**src/rtl/whack_score_ctrl.sv**
```systemverilog
// Whac-A-Mole round controller: qualifies hole hits against the moles that are up,
// round-robin scores one hit per cycle, tracks difficulty level and the round countdown.
module whack_score_ctrl #(
    parameter int N_HOLES    = 4,
    parameter int SCORE_W    = 6,
    parameter int TICK_DIV   = 50000000,
    parameter int ROUND_SEC  = 30,
    parameter int LEVEL_STEP = 8
) (
    input  logic               clk,
    input  logic               rst_n,
    input  logic               start,
    input  logic [N_HOLES-1:0] hit,
    input  logic [N_HOLES-1:0] mole_mask,
    output logic [SCORE_W-1:0] score,
    output logic [1:0]         level,
    output logic [5:0]         time_left,
    output logic [N_HOLES-1:0] hit_ack,
    output logic               level_up,
    output logic               playing,
    output logic               game_over
);
    localparam int PW = (N_HOLES > 1) ? $clog2(N_HOLES) : 1;
    localparam int TW = (TICK_DIV > 1) ? $clog2(TICK_DIV) : 1;
    localparam int AW = $clog2(LEVEL_STEP + 5) + 1;
    localparam logic [SCORE_W-1:0] SCORE_MAX = '1;

    typedef enum logic [1:0] {IDLE, PLAY, OVER} state_t;

    state_t             state;
    logic [N_HOLES-1:0] pending;
    logic [PW-1:0]      rr;
    logic [TW-1:0]      tick;
    logic [AW-1:0]      acc;

    logic [N_HOLES-1:0] qual, gnt_oh;
    logic [PW-1:0]      gnt_idx, sel_b, rr_nxt;
    logic               gnt_any;
    int                 sel;

    // first pending hole at or after the round-robin pointer, wrapping
    always_comb begin
        gnt_oh  = '0;
        gnt_idx = '0;
        gnt_any = 1'b0;
        sel     = 0;
        sel_b   = '0;
        for (int k = 0; k < N_HOLES; k++) begin
            sel = int'(rr) + k;
            if (sel >= N_HOLES) sel = sel - N_HOLES;
            sel_b = PW'(sel);
            if (!gnt_any && pending[sel_b]) begin
                gnt_any        = 1'b1;
                gnt_idx        = sel_b;
                gnt_oh[sel_b]  = 1'b1;
            end
        end
    end

    assign qual   = hit & mole_mask;
    assign rr_nxt = (int'(gnt_idx) == N_HOLES - 1) ? '0 : gnt_idx + 1'b1;

    logic [2:0]         weight;
    logic [SCORE_W:0]   score_sum;
    logic [SCORE_W-1:0] score_nxt;
    logic [AW-1:0]      acc_sum;
    logic               lvl_wrap, tick_last;

    // weight never exceeds 4, so any overflow past SCORE_MAX shows up in the carry bit
    assign weight    = {1'b0, level} + 3'd1;
    assign score_sum = {1'b0, score} + (SCORE_W + 1)'(weight);
    assign score_nxt = score_sum[SCORE_W] ? SCORE_MAX : score_sum[SCORE_W-1:0];
    assign acc_sum   = acc + AW'(weight);
    assign lvl_wrap  = (acc_sum >= AW'(LEVEL_STEP));
    assign tick_last = (tick == TW'(TICK_DIV - 1));

    always_ff @(posedge clk or negedge rst_n) begin
        if (!rst_n) begin
            state     <= IDLE;
            score     <= '0;
            level     <= '0;
            time_left <= 6'(ROUND_SEC);
            hit_ack   <= '0;
            level_up  <= 1'b0;
            playing   <= 1'b0;
            game_over <= 1'b0;
            pending   <= '0;
            rr        <= '0;
            tick      <= '0;
            acc       <= '0;
        end else begin
            hit_ack  <= '0;
            level_up <= 1'b0;
            case (state)
                IDLE, OVER: begin
                    if (start) begin
                        state     <= PLAY;
                        score     <= '0;
                        level     <= '0;
                        acc       <= '0;
                        time_left <= 6'(ROUND_SEC);
                        tick      <= '0;
                        pending   <= '0;
                        rr        <= '0;
                        playing   <= 1'b1;
                        game_over <= 1'b0;
                    end
                end
                PLAY: begin
                    // a fresh qualified hit on the granted hole keeps it pending
                    pending <= (pending & ~gnt_oh) | qual;
                    if (gnt_any) begin
                        score   <= score_nxt;
                        rr      <= rr_nxt;
                        hit_ack <= gnt_oh;
                        if (lvl_wrap) begin
                            acc <= acc_sum - AW'(LEVEL_STEP);
                            if (level != 2'd3) begin
                                level    <= level + 2'd1;
                                level_up <= 1'b1;
                            end
                        end else begin
                            acc <= acc_sum;
                        end
                    end
                    if (tick_last) begin
                        tick <= '0;
                        if (time_left <= 6'd1) begin
                            state     <= OVER;
                            time_left <= '0;
                            pending   <= '0;
                            hit_ack   <= '0;
                            playing   <= 1'b0;
                            game_over <= 1'b1;
                        end else begin
                            time_left <= time_left - 6'd1;
                        end
                    end else begin
                        tick <= tick + 1'b1;
                    end
                end
                default: state <= IDLE;
            endcase
        end
    end
endmodule

```
**config.mk**
```make
export PLATFORM = ihp-sg13g2
export DESIGN_NAME = whack_score_ctrl
export DESIGN_NICKNAME = d
export VERILOG_FILES = /design/src/rtl/whack_score_ctrl.sv
export SDC_FILE = /design/constraint.sdc
export NUM_CORES = 1
export LEC_CHECK = 0
export BUFFER_PORTS_ARGS = -buffer_cell sg13g2_buf_2
export CAP_MARGIN = 25
export CORE_MARGIN = 24
export CORE_UTILIZATION = 59
export DETAILED_ROUTE_END_ITERATION = 12
export PLACE_DENSITY_LB_ADDON = 0.15
export SYNTH_ARGS = -nofsm -noshare
export SYNTH_HDL_FRONTEND = slang
export SYNTH_SLANG_ARGS = --single-unit
```
**constraint.sdc**
```tcl
create_clock -name clk -period 1.55 [get_ports clk]
set_input_delay 0.0775 -clock clk [delete_from_list [all_inputs] [get_ports clk]]
set_output_delay 0.0775 -clock clk [all_outputs]
set_load 0.005 [all_outputs]
```
After elaboration in Yosys (flattened, before gate mapping)
Cells that the tools add are included.
{ "totals": {"ff_bits": 60, "latch_bits": 0, "ramBits": 0, "mem_bits_ro": 0, "in_bits": 11, "out_inout_bits": 21, "elab_cells": 157, "mem_count": 0} }
{ "classes": {"add_sub_neg": 15, "multipliers": 0, "div": 0, "magnitude_cmp": 14, "eq_ne": 11, "shift": 0, "mux": 79, "bitwise_logic": 7, "n_reduce_logical": 19} }
{ "op_table": {"columns": ["operator", "n"], "rows": [
  ["$mux 26", 2],
  ["$pmux 26 s2", 1],
  ["$mux 4", 11],
  ["$mux 6", 6],
  ["$mux 2", 17],
  ["$add 26x1->26 const B", 1],
  ["$eq 26x26->1 const B", 1],
  ["$pmux 6 s2", 2],
  ["$mux 1", 22],
  ["$or 4x4->4", 4],
  ["$mux 5", 3],
  ["$ne 2x2->1 const B", 7],
  ["$lt 2x3->1 const B", 4],
  ["$pmux 2 s2", 3],
  ["$pmux 5 s2", 1],
  ["$ge 3x3->1 const B", 3],
  ["$reduce_and 3->1", 3],
  ["$and 4x4->4", 2],
  ["$bmux 1 s2", 4],
  ["$demux 1 s2", 4],
  ["$ge 2x1->1 const B", 4],
  ["$pmux 4 s2", 1],
  ["$sub 2x1->2 const B", 4],
  ["$add 6x3->7", 1],
  ["21 further kinds", 34]
]} }

Logic depth before layout (Yosys ltp)
Gate-level depths: netlist of run 1.
{ "logic_depth": {"word_depth": 20, "ltp_mapped": 8, "ltp_nobuf": 5} }

Least setup slack after synthesis of run 1
OpenSTA, ideal clock, no wires.
{ "synth_path": {"kind": "register -> register", "start": "register tick[1]", "end": "register tick[24]", "setup_ps": 118, "t_arrival_ps": 1185, "required_ps": 1432, "slack_ps": 247, "path_stages_with_launch": 7, "n_path_buf": 1, "synth_period_minus_slack_ps": 1303, "cell_sequence": "dfrbpq_1 -> and4_1 -> buf_8 -> nand4_1 -> nor3_2 -> nand4_1 -> mux2_1"} }
{ "synth_between": {"elab_chain_cells": 3, "word_cells_on_any_way": 4, "cone_classes": "add/sub: 1; eq/ne: 1; mux: 2"} }
{ "synth_rtl": {"columns": ["item", "line", "source"], "rows": [
  ["from (decl)", "33", "logic [TW-1:0] tick;"],
  ["from (signal assigned)", "139", "tick <= tick + 1'b1;"],
  ["$add 26x1->26 or $eq 26x26->1 (tied branches)", "139, 75", null],
  ["$mux 26 (*)", "126", "if (tick_last) begin"],
  ["$pmux 26 s2 (*)", "94", "case (state)"]
]} }
Every way passes the cells marked *; elsewhere a longest branch is shown, timed or not.
A chain may end at the register's enable or synchronous reset.

Final worst setup path of run 1
{ "layout_path": {"start": "register tick[1]", "end": "register time_left[2]"} }
{ "layout_between": {"elab_chain_cells": 3} }
{ "layout_rtl": {"columns": ["item", "line", "source"], "rows": [
  ["$eq 26x26->1", "75", "assign tick_last = (tick == TW'(TICK_DIV - 1));"],
  ["$ne 2x2->1 (no line)", null, null],
  ["$reduce_and 3->1 (no line)", null, null],
  ["to (signal assigned)", "82", "time_left <= 6'(ROUND_SEC);"],
  ["to (signal assigned)", "101", "time_left <= 6'(ROUND_SEC);"],
  ["to (signal assigned)", "136", "time_left <= time_left - 6'd1;"],
  ["to (decl)", "17", "output logic [5:0] time_left,"]
]} }
No other way between the ends.

==> results of run 1 <==
[area by class of cell]
type | instances | share of cell area
flip-flops and latches | 60 | 0.411
multi-input cells | 280 | 0.388
repair buffers | 94 | 0.117
clock buffers | 17 | 0.0548
inverters | 34 | 0.0259
clock inverters | 4 | 0.00305
[state kept, by name, indices dropped and copies added, names as in the netlist]
| signal | flops |
|---|---|
| pending | 4 |
| score | 6 |
| state | 2 |
| time_left | 6 |
| acc | 5 |
| hit_ack | 4 |
| level_up | 1 |
| game_over | 1 |
| rr | 2 |
| playing | 1 |
| tick | 26 |
| level | 2 |
[worst reg2reg max path, stage by stage (launching register included)]
cell      delay [ns]
dfrbpq_1        0.23
and4_1          0.26
nand2_1         0.20
nor4_2          0.29
nand2_1         0.13
a221oi_1        0.21
[power breakdown]
part / switching, W / total [W] / internal [W]
Clock: 0.000444 / 0.00123 / 0.000783
Sequential: 0.000281 / 0.00294 / 0.00266
Combinational: 0.000659 / 0.00122 / 0.000565
Total: 0.00138 / 0.00539 / 0.00401
[path summary, 6_finish.rpt]
kind                                end  cells after the start  slack [ns]
hold reg to reg               game_over                      2        0.29
min in group asynchronous      tick[10]                      2        0.33
setup / recovery           time_left[2]                      5        0.06
hold / removal                game_over                      2        0.29
setup reg to reg           time_left[2]                      5        0.06
max in group asynchronous      state[1]                      4        0.72
[through the flow]
step	hold slack [ns]	std cells	utilization	instance area, um^2	TNS (ns)
after floorplan	0.164	392	-	6050	0
after global placement	0.275	451	0.658	6520	0
after detailed placement	0.284	451	0.658	6520	0
after CTS	0.298	482	0.716	7090	0
after global routing	0.312	489	0.721	7150	-0.0223
final	0.294	489	0.721	7150	0
[logic make-up after synthesis]
kind of cell	synth area share
compound gates	0.125
mux	0.0270
flops	0.486
simple gates	0.296
xor+xnor	0.00960
buf+inv	0.0558
[what timing repair did]
| action | in CTS | in global routing |
|---|---|---|
| resized for setup | 0 | 1 |
| endpoints found under the setup margin | 0 | 8 |
| hold buffers | 10 | 0 |
| setup buffers | 0 | 7 |
| hold endpoints to repair | 12 | 0 |
[metal layers]
| layer | global-route usage | share of wire | up-vias | wire length, um |
|---|---|---|---|---|
| Metal2 | 0.211 | 0.54 | 1492 | 6570 |
| Metal3 | 0.103 | 0.39 | 148 | 4760 |
| Metal5 | 0 | 0 | - | 0 |
| Metal1 | - | - | 1650 | - |
| Metal4 | 0.00251 | 0.061 | 0 | 741 |
[placed cells by master (no fill, tap or decap), types with 3 or more instances in the layout]
master / netlist / layout
nor4_1: 5 / 5
a22oi_1: 7 / 7
or4_1: 5 / 5
buf_8: 1 / 16
a21o_1: 3 / 3
nor2b_1: 8 / 8
and2_1: 4 / 4
nand3_1: 31 / 31
nand4_1: 31 / 31
nor2_1: 36 / 36
a21oi_1: 19 / 19
o21ai_1: 36 / 36
nand3b_1: 4 / 4
dlygate4sd3_1: 0 / 10
xnor2_1: 3 / 3
and3_1: 3 / 3
a221oi_1: 10 / 10
inv_1: 34 / 38
nand2b_1: 10 / 10
buf_2: 3 / 34
nand2_1: 35 / 35
buf_1: 14 / 50
mux2_1: 9 / 9
dfrbpq_1: 60 / 60
nor3_1: 9 / 9
and4_1: 7 / 7
==> metrics.cfg, run 1 <==
[status]
status = finished with violations
violations = max-fanout violations

[synthesis]
seq_area_frac_synth = 0.486
yosysWarnings = 1
avgSynthCellArea_um2 = 15.4
syn_area_um2 = 6050
synth_top_area_share = 0.486
ys_seq_elements = 60
synth_common_cells = dfrbpq_1, nor2_1, o21ai_1
yosysMostFrequentCell = dfrbpq_1
synth_area_leaders = dfrbpq_1, nand4_1, o21ai_1
synthesis.nets = 403
syn_inst = 392
ys.flop_type = dfrbpq_1
synth_top_area_cell = dfrbpq_1
synth_cell_types = 30

[grt]
grt_overflow = 0
grt_pass1_vias = 3131
grt_pass1_wl_um = 19400
grt_usage = 0.0759
grt_max_degree = 17
antenna_found_initial = 0

[finish]
synthToLayoutAreaGrowth_pct = 18.1
seq_area_um2 = 2940
n_antenna_cell = 0
layout.nets = 498
layout-drive-gt1-share = 0.110
multiInputGateArea_um2 = 2770
nFillCells = 439

[pwr]
ir_worst_vdd_v = 0.00808
power_density_nw_per_um2 = 754
total_power_w = 0.00539
power_leakage_nw = 220

[die]
rows = 26
io_pins = 32
core_um2 = 9910
die_w_um = 149
tap-cell-count = 0
start_util = 0.611
die-height_um = 149
dieArea_um2 = 22300

[worst_setup_path]
r2r_start = tick[1]
crit_path_top_delay_cell = nor4_2
endpoint_kind = flop
worstSetupPathType = flop to flop
worstPathCellList = and4_1 -> nand2_1 -> nor4_2 -> nand2_1 -> a221oi_1
startpoint = tick[1]
cp.buffers_inverters = 0
cpPeakStageDelay_ns = 0.29
crit_top_cell = nand2_1
critPathLaunchType = flop
required_ns = 1.72
arrival_ns = 1.65
worstPathMaxFanout = 6
crit_family = simple AND/OR/NAND/NOR gates

[clock_tree]
clk_path_buf_depth = 2
cts_tree = built
clkSinkCount = 60
clock_latency_ns = 0.33
htree_levels = 4
root_buffer = buf_4
clk_pin_slew_ns = 0.03
cts_made_buffers = 17

[sta]
fin_ws_ns = 0.0638
drv_fanout = 1
tightestPinTransition_ns = 0.324
post-route-period-util = 0.959
slew_viol_final = 0
skew_ns = 0.00380
finalCriticalPeriod_ns = 1.49
hold_viol_final = 0
setup_viol = 0
maxSlewHeadroom = 0.871
fmax_ghz = 0.673

[min_path]
hp-start = game_over
hold_path.class = flop to flop

[drt]
vias = 3290
wl_per_cell_um = 24.7
wl_um = 12100
drt_first_pass_iters = 5
drtAntennaViolNets = 0
via_per_inst = 6.73
dr.first_iter.drc_count = 275
drc = 0

[place]
portBuffers = 31
pre_cts_slack_ns = 0.0204
routabilityCongestion = 0.506
detailed_place_hpwl_um = 8810

[job]
cap_violations = 0

No activity file was read; power rests on OpenSTA's default activity.
==> run 2: changes to the inputs <==
CORE_UTILIZATION = 65   (was 59)
CTS_BUF_LIST = sg13g2_buf_8   (was default)
clock period = 1.78 ns   (was 1.55 ns; I/O delays follow)
==> run 2 against run 1 <==
Compared with the run above: the flow still finishes with violations (max-fanout violations); via count is 4.6% lower; largest cell class unchanged; combinational power down 15%; clock power fell by 12%.
==> metrics.cfg, run 2 (same netlist as run 1, synthesis figures left out) <==
[clock_tree]
clock_latency_ns = 0.22  ; was 0.33 ns
clk_path_buf_depth = 2  ; unchanged
cts_resized = 0  ; unchanged
clkSinkCount = 60  ; unchanged
clk_pin_slew_ns = 0.03  ; about the same
post-cts-setup-buffers = 0  ; unchanged
cts_hold_buf = 0  ; was 10
htree_levels = 4  ; unchanged
root_buffer = buf_8  ; was buf_4
cts_tree = built  ; unchanged
cts_made_buffers = 17  ; unchanged

[grt]
grt_usage = 0.0754  ; was 0.0759
antenna_found_initial = 0  ; unchanged
grt_busiest_layer = Metal2  ; unchanged
grtUsagemetal4 = 0.000428  ; was 0.00251
grt_overflow = 0  ; unchanged
grt_pass1_wl_um = 18400  ; was 19,400 um
use_metal2 = 0.205  ; was 0.211
grt.metal3_usage = 0.108  ; was 0.103
grt_max_degree = 17  ; unchanged
grt_pass1_vias = 2920  ; was 3,131

[sta]
drv_fanout = 1  ; unchanged
hold_viol_final = 0  ; unchanged
setup_viol = 0  ; unchanged
post-route-period-util = 0.844  ; was 0.959
tightestPinTransition_ns = 0.364  ; was 0.324 ns
fmax_ghz = 0.665  ; was 0.673 GHz
skew_ns = 0.00222  ; was 0.00380 ns
finalCriticalPeriod_ns = 1.50  ; was 1.49 ns
rsz0062_at_grt = false
fin_tns_setup_ns = 0  ; unchanged
slew_viol_final = 0  ; unchanged
maxSlewHeadroom = 0.855  ; was 0.871

[min_path]
hold_path.class = primary input to flop  ; was flop to flop
hold_path_depth = 3  ; was 2

[die]
die-height_um = 144  ; was 149 um
die_w_um = 144  ; was 149 um
io_pins = 32  ; unchanged
tap-cell-count = 0  ; unchanged
rows = 24  ; was 26
dieArea_um2 = 20900  ; was 22,300 um^2
core_um2 = 8710  ; was 9910 um^2
start_util = 0.695  ; was 0.611

[pwr]
p_sw_frac = 0.256  ; was 0.257
seq_power_share = 0.547  ; was 0.545
share_comb_of_total_power = 0.222  ; was 0.227
power_leakage_nw = 160  ; was 220 nW
power_density_nw_per_um2 = 683  ; was 754 nW/um^2
p_sw_w = 0.00120  ; was 0.00138 W
intPower_w = 0.00349  ; was 0.00401 W
ir_worst_vdd_v = 0.00894  ; was 0.00808 V
clockPowerShare = 0.231  ; was 0.228

[status]
status = finished with violations  ; unchanged
violations = max-fanout violations  ; unchanged

[worst_setup_path]
worstSetupPathType = flop to flop  ; unchanged
arrival_ns = 1.59  ; was 1.65 ns
endpoint_kind = flop  ; unchanged
critPathLaunchType = flop  ; unchanged
worstPathMaxFanout = 8  ; was 6
required_ns = 1.87  ; was 1.72 ns
worstRegToRegCells = 5  ; unchanged

[drt]
vias = 3138  ; was 3,290
wl_um = 11400  ; was 12,100 um
via_per_inst = 6.81  ; was 6.73
drc = 0  ; unchanged
drtAntennaViolNets = 0  ; unchanged
wl_per_cell_um = 24.8  ; was 24.7 um
dr.first_iter.drc_count = 265  ; was 275
drt_first_pass_iters = 5  ; unchanged

[place]
detailed_place_hpwl_um = 8630  ; was 8810 um
portBuffers = 31  ; unchanged
routabilityCongestion = 0.480  ; was 0.506
post_dp_cell_area_um2 = 6430  ; was 6520 um^2

[job]
cap_violations = 0  ; unchanged

[finish]
synthToLayoutAreaGrowth_pct = 13.3  ; was 18.1%
nFillCells = 341  ; was 439
layout.nets = 470  ; was 498
regMostFlops = tick  ; unchanged
largest_reg_flops = 26  ; unchanged
reg_top3 = tick (26), score (6), time_left (6)  ; unchanged
final_common_cell = dfrbpq_1  ; unchanged
final_cell_mix = dfrbpq_1, inv_1, o21ai_1, nor2_1  ; was dfrbpq_1, buf_1, inv_1
layout-drive-gt1-share = 0.108  ; was 0.110
n_antenna_cell = 0  ; unchanged
final_area_um2 = 6850  ; was 7150 um^2

-- run 2: layer usage --
layer   share of wire  wire (um)
Metal4          0.055        624
Metal5         0.0011         12
Metal2           0.53       6100
Metal3           0.41       4700
-- run 2: final cells by class --
class                   count  area [um^2]  area share
repair buffers             66          535      0.0781
clock inverters             4         21.8     0.00318
clock buffers              17          401      0.0585
flip-flops and latches     60         2940       0.429
multi-input cells         280         2770       0.404
inverters                  34          185      0.0270
-- run 2: final timing paths --
kind | startpoint | slack, ns | to
min in group asynchronous | rst_n | 0.09 | tick[4]
min reg2reg | tick[2] | 0.31 | tick[2]
max | tick[12] | 0.28 | state[1]
max in group asynchronous | rst_n | 1.16 | acc[0]
max reg2reg | tick[12] | 0.28 | state[1]
min | hit[0] | 0.06 | pending[0]
-- run 2: power by group through the flow --
stage	clock (W)	sequential (W)	combinational (W)
2_1_floorplan	0	0.00251	0.000724
3_3_place_gp	0	0.00255	0.000977
3_5_place_dp	0	0.00257	0.00103
4_1_cts	0.00109	0.00256	0.00104
5_1_grt	0.00116	0.00260	0.00117
6_report	0.00108	0.00256	0.00104
-- run 2: critical path: stages, from the launching register on --
cell      delay (ns)
dfrbpq_1        0.25
nand4_1         0.22
or4_1           0.30
nor3_1          0.31
nand2_1         0.16
o21ai_1         0.12
-- run 2: stage by stage --
step                      total power [W]   util  worst slack (ns)  hold slack (ns)  cells
final                             0.00468  0.787             0.277           0.0641    461
after global routing              0.00493  0.787             0.167           0.0593    461
after CTS                         0.00469  0.787             0.311           0.0531    461
after detailed placement          0.00360  0.739             0.322            0.293    440
after global placement            0.00353  0.739             0.360            0.287    440
after floorplan                   0.00324      -             0.477            0.175    392
==> run 3: changes to the inputs <==
CORE_UTILIZATION = 61   (was 65)
clock period = 1.5 ns   (was 1.78 ns; I/O delays follow)
==> run 3 against run 2 <==
Compared with the run above: the flow still finishes with violations (max-fanout violations); sequential cell count did not move; die area rose by 4.4%; clock skew rose by 0.0011 ns; first-iteration DRC count fell by 3.8%; non-clock buffer count rose by 14; maximum frequency rose by 7.6%; setup slack got worse by 0.17 ns; final cell count rose by 3.0%; power rose by 19%; critical path depth rose by 1; sequential power rose by 18%; largest cell class unchanged.
==> metrics.cfg, run 3 (same netlist as run 1, synthesis figures left out) <==
[worst_setup_path]
worstPathCellList = nand4_1 -> or4_1 -> or3_1 -> buf_2 -> a21oi_1 -> o21ai_1  ; was nand4_1 -> or4_1 -> nor3_1 -> nand2_1 -> o21ai_1
crit_family = simple AND/OR/NAND/NOR gates  ; unchanged
crit_path_top_delay_cell = or4_1  ; was nor3_1
worstSetupPathType = flop to flop  ; unchanged
cpPeakStageDelay_ns = 0.31  ; about the same
critPathLaunchType = flop  ; unchanged
endpoint_kind = flop  ; unchanged
cp.buffers_inverters = 1  ; was 0
required_ns = 1.60  ; was 1.87 ns
worstPathMaxFanout = 6  ; was 8
arrival_ns = 1.50  ; was 1.59 ns

[pwr]
power_leakage_nw = 188  ; was 160 nW
power_density_nw_per_um2 = 798  ; was 683 nW/um^2
ir_worst_vdd_v = 0.0111  ; was 0.00894 V

[drt]
wl_metal4_um = 621  ; was 624 um
dr_wl_metal3_um = 4810  ; was 4700 um
dr.first_iter.drc_count = 255  ; was 265
vias = 3164  ; was 3,138
wl_per_cell_um = 24.4  ; was 24.8 um
via_per_inst = 6.66  ; was 6.81
drt_first_pass_iters = 4  ; was 5
wl_um = 11600  ; was 11,400 um
drc = 0  ; unchanged
drtAntennaViolNets = 0  ; unchanged
wl_metal2_um = 6160  ; was 6100 um

[finish]
synthToLayoutAreaGrowth_pct = 15.4  ; was 13.3%
layout.nets = 484  ; was 470
final_cell_mix = dfrbpq_1, buf_1, inv_1  ; was dfrbpq_1, inv_1, o21ai_1, nor2_1
regMostFlops = tick  ; unchanged
reg_top3 = tick (26), score (6), time_left (6)  ; unchanged
largest_reg_flops = 26  ; unchanged
layout-drive-gt1-share = 0.116  ; was 0.108
final_common_cell = dfrbpq_1  ; unchanged
nFillCells = 444  ; was 341
n_antenna_cell = 0  ; unchanged

[die]
io_pins = 32  ; unchanged
start_util = 0.644  ; was 0.695
die_w_um = 148  ; was 144 um
die-height_um = 148  ; was 144 um
rows = 25  ; was 24
dieArea_um2 = 21800  ; was 20,900 um^2
core_um2 = 9390  ; was 8710 um^2
tap-cell-count = 0  ; unchanged

[sta]
skew_ns = 0.00334  ; was 0.00222 ns
post-route-period-util = 0.931  ; was 0.844
tightestPinTransition_ns = 0.280  ; was 0.364 ns
drv_fanout = 1  ; unchanged
fin_tns_setup_ns = 0  ; unchanged
setup_viol = 0  ; unchanged
finalCriticalPeriod_ns = 1.40  ; was 1.50 ns
rsz0062_at_grt = false  ; unchanged
hold_viol_final = 0  ; unchanged
maxSlewHeadroom = 0.888  ; was 0.855
fin_ws_ns = 0.103  ; was 0.277 ns
fmax_ghz = 0.716  ; was 0.665 GHz
slew_viol_final = 0  ; unchanged

[job]
cap_violations = 0  ; unchanged

[place]
portBuffers = 31  ; unchanged
pre_cts_slack_ns = 0.122  ; was 0.322 ns
routabilityCongestion = 0.500  ; was 0.480
detailed_place_hpwl_um = 8740  ; was 8630 um

[grt]
grt_pass1_vias = 3054  ; was 2,920
grt_max_degree = 17  ; unchanged
grt_overflow = 0  ; unchanged
grt_usage = 0.0756  ; was 0.0754
grt_pass1_wl_um = 18900  ; was 18,400 um
antenna_found_initial = 0  ; unchanged

[clock_tree]
cts_made_buffers = 17  ; unchanged
clk_pin_slew_ns = 0.03  ; about the same
clk_path_buf_depth = 2  ; unchanged
cts_resized = 0  ; unchanged
htree_levels = 4  ; unchanged
root_buffer = buf_8  ; unchanged
clkSinkCount = 60  ; unchanged
clock_latency_ns = 0.23  ; was 0.22 ns
cts_tree = built  ; unchanged

[status]
violations = max-fanout violations  ; unchanged
status = finished with violations  ; unchanged

[min_path]
hold_path.class = primary input to flop  ; unchanged

run 3: timing repair:
item | CTS | global route
endpoints found under the hold margin | 0 | 0
endpoints found under the setup margin | 0 | 2
setup buffers | 0 | 1
hold buffers | 0 | 0
run 3: per-layer routing:
metal	vias to the layer above	share of wire	global-route usage
Metal3	126	0.42	0.113
Metal5	-	0	0
Metal4	0	0.054	0.00253
Metal1	1619	-	-
Metal2	1419	0.53	0.197
run 3: area by class of cell:
type                       instances  area, um^2  share of cell area
inverter                          34         185              0.0265
sequential                        60        2940               0.421
clock inverter                     4        21.8             0.00312
clock buffer                      17         401              0.0574
multi-input combinational        280        2770               0.397
timing repair buffer              80         662              0.0949
run 3: worst register-to-register path: stages (launching register included):
cell and delay (ns):
dfrbpq_1 0.24, nand4_1 0.20, or4_1 0.31, or3_1 0.22, buf_2 0.12, a21oi_1 0.10, o21ai_1 0.09
run 3: path summary, 6_finish.rpt:
path	startpoint	to	slack (ns)	depth (start not counted)
setup / recovery	tick[14]	tick[14]	0.10	6
hold / removal	hit[3]	pending[3]	0.05	3
setup reg to reg	tick[14]	tick[14]	0.10	6
hold reg to reg	tick[3]	tick[3]	0.30	1
max in group asynchronous	rst_n	tick[22]	0.92	3
min in group asynchronous	rst_n	tick[9]	0.10	1
run 3: power by group:
part,internal [W],switching [W]
combinational,0.000575,0.000678
sequential,0.00275,0.000274
clock,0.000830,0.000468
total,0.00415,0.00142
run 3: stage by stage:
step | std cells | util | total power (W) | instance area (um^2) | hold WS, ns
2_1_floorplan | 392 | - | 0.00384 | 6050 | 0.161
3_3_place_gp | 453 | 0.697 | 0.00421 | 6540 | 0.273
3_5_place_dp | 453 | 0.697 | 0.00428 | 6540 | 0.281
4_1_cts | 474 | 0.742 | 0.00558 | 6970 | 0.0461
5_1_grt | 475 | 0.744 | 0.00588 | 6980 | 0.0485
6_report | 475 | 0.744 | 0.00557 | 6980 | 0.0522
